### src/rtl/simple_accum.sv
// Two-stage signed accumulator of 2*a - b with wrap or saturate on overflow.
// Latency 2 cycles; a held result stalls both stages and drops in_ready.
module simple_accum #(
  parameter int IN_SIZE  = 4,
  parameter int OUT_SIZE = 8,
  parameter int SAT      = 0
) (
  input  logic                clk,
  input  logic                rst_n,
  input  logic                clr,
  input  logic                in_valid,
  output logic                in_ready,
  input  logic [IN_SIZE-1:0]  a,
  input  logic [IN_SIZE-1:0]  b,
  output logic                out_valid,
  input  logic                out_ready,
  output logic [OUT_SIZE-1:0] o,
  output logic                ovf
);

  localparam int TW = IN_SIZE + 2;
  localparam logic [OUT_SIZE-1:0] MAX_VAL = {1'b0, {(OUT_SIZE-1){1'b1}}};
  localparam logic [OUT_SIZE-1:0] MIN_VAL = {1'b1, {(OUT_SIZE-1){1'b0}}};

  logic                       stall;
  logic                       s1_valid;
  logic signed [TW-1:0]       s1_term;
  logic signed [TW-1:0]       term_c;
  logic signed [OUT_SIZE-1:0] acc;
  logic signed [OUT_SIZE:0]   sum_c;
  logic                       ovf_c;
  logic [OUT_SIZE-1:0]        next_c;

  assign stall    = out_valid && !out_ready;
  assign in_ready = !stall;
  assign o        = acc;

  // Both operands zero-extended so 2*a - b never loses its sign bit.
  assign term_c = $signed({1'b0, a, 1'b0}) - $signed({2'b00, b});

  assign sum_c = $signed({acc[OUT_SIZE-1], acc})
               + $signed({{(OUT_SIZE+1-TW){s1_term[TW-1]}}, s1_term});

  assign ovf_c = sum_c[OUT_SIZE] != sum_c[OUT_SIZE-1];

  always_comb begin
    next_c = sum_c[OUT_SIZE-1:0];
    if (ovf_c && (SAT != 0)) begin
      next_c = sum_c[OUT_SIZE] ? MIN_VAL : MAX_VAL;
    end
  end

  always_ff @(posedge clk or negedge rst_n) begin
    if (!rst_n) begin
      s1_valid  <= 1'b0;
      s1_term   <= '0;
      acc       <= '0;
      out_valid <= 1'b0;
      ovf       <= 1'b0;
    end else if (clr) begin
      s1_valid  <= 1'b0;
      s1_term   <= '0;
      acc       <= '0;
      out_valid <= 1'b0;
      ovf       <= 1'b0;
    end else if (!stall) begin
      s1_valid  <= in_valid;
      if (in_valid) begin
        s1_term <= term_c;
      end
      out_valid <= s1_valid;
      if (s1_valid) begin
        acc <= next_c;
        if (ovf_c) begin
          ovf <= 1'b1;
        end
      end
    end
  end

endmodule

### config.mk
export PLATFORM = ihp-sg13g2
export DESIGN_NAME = simple_accum
export DESIGN_NICKNAME = d
export VERILOG_FILES = /design/src/rtl/simple_accum.sv
export SDC_FILE = /design/constraint.sdc
export NUM_CORES = 1
export LEC_CHECK = 0
export BUFFER_PORTS_ARGS = -buffer_cell sg13g2_buf_1
export CORE_AREA = 18 18 81 84
export DETAILED_ROUTE_END_ITERATION = 8
export DIE_AREA = 0 0 99 102
export PLACE_DENSITY_LB_ADDON = 0.15
export SLEW_MARGIN = 0
export SYNTH_ARGS = -nofsm -noshare
export SYNTH_HDL_FRONTEND = slang
export SYNTH_SLANG_ARGS = --single-unit
### constraint.sdc
create_clock -name clk -period 2.5 [get_ports clk]
set_input_delay 0.5 -clock clk [delete_from_list [all_inputs] [get_ports clk]]
set_output_delay 0.5 -clock clk [all_outputs]
set_load 0.02 [all_outputs]
=== Word-level counts from Yosys, hierarchy flattened ===
Cells that the tools add are included.

* Add/sub/neg operators: 2
* Equality and inequality tests: 2
* Multiplexer cells: 14
* Reductions and logical operators: 9

{| class="wikitable"
|+ Operators by type and width
! kind !! number
|-
| $mux W8 || 3
|-
| $mux W6 || 3
|-
| $add A8 B6 Y9 || 1
|-
| $mux W1 || 8
|-
| $reduce_bool A2 Y1 || 3
|-
| $sub A5 B4 Y6 || 1
|-
| $reduce_and A2 Y1 || 2
|-
| $reduce_and A3 Y1 || 1
|-
| $logic_not A1 Y1 || 2
|-
| $ne A2 B2 Y1 const B || 1
|-
| $logic_and A1 B1 Y1 || 1
|-
| $ne A1 B1 Y1 || 1
|}

* Register bits: 17
* Input port bits: 13

=== Depth between registers and ports, before layout ===
Gate-level depths: netlist of the first run.

* Depth after elaboration: 6
* Gate-level depth with buffers: 7

=== Worst setup path before layout of the first run ===
No wires, ideal clock.

* Kind: input port to flip-flop
* Start point: in out_ready
* End point: reg acc[6], in the netlist o[6]
* Setup time: 0.121 ns
* Data arrival time: 1.224 ns
* Required time: 2.379 ns
* Slack: 1.155 ns
* Cell stages on the path: 5
* Buffers on the path: 0
* Cells stage by stage: nand2b_1 > nand2_2 > or4_1 > a21o_1 > a21oi_2

* Word-level cells in the longest chain between the ends: 4

{| class="wikitable"
|+ Ends and longest elaborated chain
! item !! RTL line !! source
|-
| from (decl) || 16 || <nowiki>input logic out_ready,</nowiki>
|-
| $logic_not A1 Y1 || 34 || <nowiki>assign stall = out_valid && !out_ready;</nowiki>
|-
| $logic_and A1 B1 Y1 || 34 ||
|-
| $ne A2 B2 Y1 (no line) || n/a ||
|-
| $reduce_and A2 Y1 (no line) || n/a ||
|-
| to (signal assigned) || 73 || <nowiki>acc <= next_c;</nowiki>
|-
| to (decl) || 29 || <nowiki>logic signed [OUT_SIZE-1:0] acc;</nowiki>
|}

Every way passes these cells.
A chain may end at the register's enable or synchronous reset.

=== Final worst setup path of the first run ===
* Start point: reg acc[0], in the netlist o[0]
* End point: reg acc[6], in the netlist o[6]

* Word-level cells in the longest chain between the ends: 4

{| class="wikitable"
|+ Ends and longest elaborated chain
! item !! RTL line !! source
|-
| $add A8 B6 Y9 || 42 || <nowiki>+ $signed({{(OUT_SIZE+1-TW){s1_term[TW-1]}}, s1_term});</nowiki>
|-
| $mux W8 || 72 || <nowiki>if (s1_valid) begin</nowiki>
|-
| $mux W8 || 66 || <nowiki>end else if (!stall) begin</nowiki>
|-
| $mux W8 || 60 || <nowiki>end else if (clr) begin</nowiki>
|}

Every way passes these cells. The select of a mux whose other input is x is not followed.

==> results of run 1 <==
==> per-stage QoR <==
step           utilization  cells  area (µm²)
2_1_floorplan            -    132        2020
3_3_place_gp         0.544    157        2180
3_5_place_dp         0.544    157        2180
4_1_cts              0.559    165        2240
5_1_grt              0.559    165        2240
6_report             0.559    165        2240
==> layout by cell type, fill, tap and decap left out, drive strengths merged <==
cell type / netlist / final
buf: 4 / 34
dfrbpq: 17 / 17
nand2: 14 / 14
a21oi: 14 / 14
nor2: 12 / 12
inv: 6 / 9
o21ai: 8 / 8
xnor2: 8 / 8
a21o: 7 / 7
or4: 5 / 5
nand2b: 4 / 4
or2: 4 / 4
xor2: 4 / 4
nor3: 4 / 4
and3: 3 / 3
a221oi: 3 / 3
and2: 3 / 3
nand3: 3 / 3
nor2b: 2 / 2
or3: 2 / 2
nand3b: 2 / 2
a22oi: 1 / 1
mux2: 1 / 1
nand4: 1 / 1
==> area by class of cell <==
type | instances | share of cell area
clock inverter | 3 | 0.00728
clock buffer | 5 | 0.0202
inverter | 6 | 0.0146
multi-input combinational | 105 | 0.493
sequential | 17 | 0.371
timing repair buffer | 29 | 0.0939
==> registers in the layout (all words and copies together), names as in the netlist <==
register   flops
s1_term        6
s1_valid       1
ovf            1
o              8
out_valid      1
==> worst max-delay path, delay by kind of cell (launching register included) <==
family	cells	cell delay, ns
simple gates	2	0.34
flops	1	0.22
compound gates	4	0.78
==> power by group <==
part | internal [mW] | switching (mW)
sequential | 0.381 | 0.00962
clock | 0.0433 | 0.0632
combinational | 0.0252 | 0.0350
==> logic make-up (layout without fill, tap and decap cells) <==
logic type,after synthesis,after routing,share of synthesized area
and+or+nand+nor,59,59,0.275
AOI/OAI and AO/OA,33,33,0.178
DFF,17,17,0.413
xor gates and xnor gates,12,12,0.0864
buffers and inverters,10,43,0.0387
muxes,1,1,0.00900
==> worst max-delay path by stage <==
stage	from	to	cells past startpoint	slack (ns)
2_1_floorplan	out_ready	o[6]	5	1.16
3_3_place_gp	out_ready	o[7]	7	1.04
3_5_place_dp	out_ready	o[7]	8	0.99
4_1_cts	o[0]	o[6]	6	1.02
5_1_grt	o[0]	o[6]	6	0.92
6_report	o[0]	o[6]	6	1.02
==> metal layers <==
metal   global-route usage  part of all wire  vias up
Metal4                   0             0.023        0
Metal2               0.144              0.60      399
Metal5                   0                 0        -
Metal1                   -                 -      536
Metal3              0.0754              0.38       21
==> results by group, run 1 <==
Outcome
  – Status: finished, final reports clean

Worst setup path
  – CP dominant cell by count: a21o_1
  – Crit-path max cell delay: 0.41 ns
  – Crit-path cells: a21o_1 -> a21o_1 -> a221oi_1 -> or4_1 -> nand3_1 -> a21oi_2
  – Critical path data required time: 2.56 ns
  – Slowest cell on the critical path: a221oi_1
  – Crit path DAT: 1.54 ns
  – Startpoint Class: flop
  – Critical path capture point type: flop
  – CP Class: flop to flop
  – Flop2flop setup slack: 1.02 ns
  – Worst r2r dst: o[6]
  – Crit path max fanout: 8
  – Worst R2R Start: o[0]
  – Reg2Reg Depth: 6

CTS
  – CTS clk-pin slew, worst paths: 0.06 ns
  – Total CTS buffers: 5
  – # Post-CTS Setup Buffers: 0
  – Clock Latency Late Sink: 0.19 ns
  – CTS Buffer Depth: 2
  – Htree depth: 2
  – Post-CTS Resized: 0
  – Sink Count: 17
  – CTS tree: built
  – Clk root buf: buf_2
  – Post-CTS Hold Buffers: 0

Layout
  – Ant diodes: 0
  – # fillers: 228
  – P&R area growth vs syn: 11.3%
  – Reg area: 833 µm²
  – Nets: 177
  – Share of layout cells above drive strength 1: 0.0606
  – Multi-input logic area: roughly 1100 µm²

Placed design
  – RePlAce Congestion: around 0.49
  – Dpl ws: 0.994 ns
  – Detailed placement HPWL: roughly 2.8 mm
  – IO Port Bufs: 23

Logic synthesis
  – Most common cell in the netlist: dfrbpq_1
  – Area contributors post-synth: dfrbpq_1, xnor2_1, a21oi_1
  – Top FF cell, synth: dfrbpq_1
  – Synth top area share: 0.413
  – Area leader, netlist: dfrbpq_1
  – Number of synthesized register bits: 17
  – Avg Cell Area, Syn: 15.3 µm²
  – Mapped Nets: ~150
  – Post-Synthesis Cells: 132
  – Synth unique cells: 29
  – Post-synthesis sequential area ratio: 0.413
  – Mapped Area: roughly 2000 µm²
  – Most frequent cells after synthesis: dfrbpq_1, nand2_1, nor2_1, a21oi_1
  – Ys Warns: 1

Hold path
  – Hold Path Depth: 2
  – Hold Path End: ovf
  – Worst hold start: ovf
  – Hold Crit Class: flop to flop

GRT
  – Vias in the first global route: 1019
  – Antenna violations before repair: 0
  – First-pass GRT wire length: roughly 6 mm
  – Gr ovfl total: 0
  – Tot GR Track Use: 0.0531
  – Pin count of the biggest net entering global routing: 9

Die
  – Initial core utilization: 0.503
  – Die Ht: slightly above 100 µm
  – Die ar.: 10100 µm²
  – Die W: 99 µm
  – I/O Pins: 24
  – Tap Count: 0
  – Core area: 4010 µm²
  – FP Rows: 17

Power and ir drop
  – Total power: 558 µW
  – Peak supply drop: 1.29 mV
  – PwrDens: 249 nW/µm²
  – Leak Pwr: ~120 nW

STA
  – Tmin final: 1.48 ns
  – Worst-margin pin slew: ~0.47 ns
  – Final Slew Violations: 0
  – Unrepaired setup endpoints after global routing: false
  – Slew margin rel.: 0.812
  – Final hold vios: 0
  – Fmax: 676 MHz
  – Fin Clk Skew: 0.00544 ns
  – Final WS setup: 1.02 ns
  – Final setup fails: 0
  – Max-fanout violation count: 0
  – Setup TNS: 0 ns
  – WHS: 0.299 ns
  – Post-route clock period utilization: 0.592

Drt
  – Detail Route Antenna Nets: 0
  – Metal4 routed WL: ~80 µm
  – Wirelength per Cell: 20.9 µm
  – Avg Vias per Cell: 5.79
  – Wl on Metal2: between 2 and 2.5 mm
  – Via count: roughly 960
  – Detail Route Metal3 WL: 1.32 mm
  – Routed WL: 3.45 mm
  – DR DRC count: 0
  – First-pass detailed-route iteration total: 4
  – Iter 0 DRT Violations: 61

Run
  – Max-cap violations: 0
Power figures use the tool's default switching activity.
==> run 2: changes to the inputs <==
==> constraint.sdc (replaced) <==
create_clock -name clk -period 1.4 [get_ports clk]
set_input_delay 0.28 -clock clk [delete_from_list [all_inputs] [get_ports clk]]
set_output_delay 0.28 -clock clk [all_outputs]
set_load 0.02 [all_outputs]
==> run 2 against run 1 <==
Clock skew is 0.0012 ns lower. Highest routed layer unchanged. Critical path type unchanged. Utilization rose by 0.18 points. Sequential power rose by 79%. Final cell count increased by 0.61%. Die area stayed put. Hold slack got worse by 0.021 ns. Global-route usage hardly changed. Maximum frequency rose by 14%.
==> results by group, run 2 (synthesis gave the netlist of run 1 again) <==
Outcome
  – Status: finished, final reports clean

Placed design
  – IO Port Bufs: 23
  – RePlAce Congestion: 0.490
  – Detailed placement HPWL: about 2.8 mm
  – Dpl ws: 0.114 ns

Power and ir drop
  – PwrDens: 441 nW/µm²
  – Leak Pwr: 115 nW
  – Peak supply drop: 3.54 mV

STA
  – Max-fanout violation count: 0
  – Final WS setup: 0.105 ns
  – Post-route clock period utilization: 0.925
  – Final setup fails: 0
  – Final hold vios: 0
  – Fmax: ~770 MHz
  – Slew margin rel.: 0.899
  – Final Slew Violations: 0
  – Unrepaired setup endpoints after global routing: false
  – Worst-margin pin slew: 0.253 ns
  – Tmin final: approximately 1.3 ns
  – WHS: 0.279 ns
  – Fin Clk Skew: 0.00425 ns
  – Setup TNS: 0 ns

Layout
  – Commonest non-fill, non-tap cells in the layout: buf_1, dfrbpq_1, nand2_1, nor2_1, a21oi_1
  – # fillers: approximately 240
  – Multi-input logic area: 1100 µm²
  – P&R area growth vs syn: 11.6%
  – Largest register FFs: 8
  – Commonest non-fill, non-tap cell in the layout: buf_1
  – Ant diodes: 0
  – Nets: 178
  – Reg area: 833 µm²
  – Share of layout cells above drive strength 1: 0.0602
  – Final Util: 0.561

CTS
  – CTS Buffer Depth: 2
  – CTS tree: built
  – Post-CTS Hold Buffers: 0
  – Htree depth: 2
  – Post-CTS Resized: 0
  – Sink Count: 17
  – CTS clk-pin slew, worst paths: 0.06 ns
  – Clock Latency Late Sink: 0.18 ns
  – Total CTS buffers: 5
  – # Post-CTS Setup Buffers: 0
  – Clk root buf: buf_2

GRT
  – Vias in the first global route: 994
  – Pin count of the biggest net entering global routing: 9
  – Gr ovfl total: 0
  – Tot GR Track Use: 0.0534
  – First-pass GRT wire length: around 5.9 mm
  – Antenna violations before repair: 0

Drt
  – DR DRC count: 0
  – Via count: 979
  – Avg Vias per Cell: 5.90
  – Detail Route Antenna Nets: 0
  – Wirelength per Cell: 21.0 µm
  – Iter 0 DRT Violations: 56
  – First-pass detailed-route iteration total: 4
  – Routed WL: 3.49 mm

Die
  – I/O Pins: 24
  – Core area: between 4000 and 5000 µm²
  – Initial core utilization: 0.503
  – Die W: 99 µm
  – Die ar.: approximately 10000 µm²
  – FP Rows: 17
  – Tap Count: 0
  – Die Ht: 102 µm

Worst setup path
  – Crit path max fanout: 8
  – CP Class: flop to flop
  – Critical path capture point type: flop
  – Critical path data required time: ~1.5 ns
  – Startpoint Class: flop
  – Crit path DAT: 1.36 ns

Run
  – Max-cap violations: 0

Hold path
  – Hold Crit Class: input pin to asynchronous set/reset pin
==> run 2: changes by cell type in the layout (fill, tap and decap cells not counted) <==
cell   previous run  this run
buf_1            29        30
==> run 2: worst max-delay path: stages (launching register included) <==
cell,delay (ns)
dfrbpq_1,0.24
a21o_1,0.15
a21o_1,0.13
a221oi_1,0.07
buf_1,0.16
or4_1,0.24
a21o_1,0.12
a21oi_2,0.06
==> run 2: worst paths after layout <==
path	from	endpoint	slack, ns	depth (start not counted)
worst max-delay path	o[0]	o[6]	0.10	7
worst min-delay path	rst_n	out_valid	0.28	1
worst max register to register	o[0]	o[6]	0.10	7
worst min register to register	ovf	ovf	0.30	2
max in group asynchronous	rst_n	o[3]	0.83	2
min in group clk	in_valid	s1_valid	0.30	3
==> run 2: where the power goes <==
part	internal (mW)	switching, mW
logic	0.0451	0.0641
registers	0.681	0.0169
clock network	0.0772	0.108
==> run 2: through the flow <==
stage	instances	total power, mW	instance area (µm²)
floorplan	132	0.778	2020
global placement	158	0.813	2190
detailed placement	158	0.818	2190
CTS	166	0.999	2250
global route	166	1.03	2250
finish	166	0.992	2250
==> run 2: final cells by class <==
type | instances | share of cell area
multi-input combinational | 105 | 0.491
sequential | 17 | 0.370
inverter | 6 | 0.0145
timing repair buffer | 30 | 0.0968
clock inverter | 3 | 0.00726
clock buffer | 5 | 0.0202
==> run 2: metal layers <==
metal	vias to the layer above	global-route usage	wire [µm]
Metal1	538	-	-
Metal2	425	0.149	2060
Metal3	16	0.0706	1340
Metal4	0	0.00235	85
Metal5	-	0	0
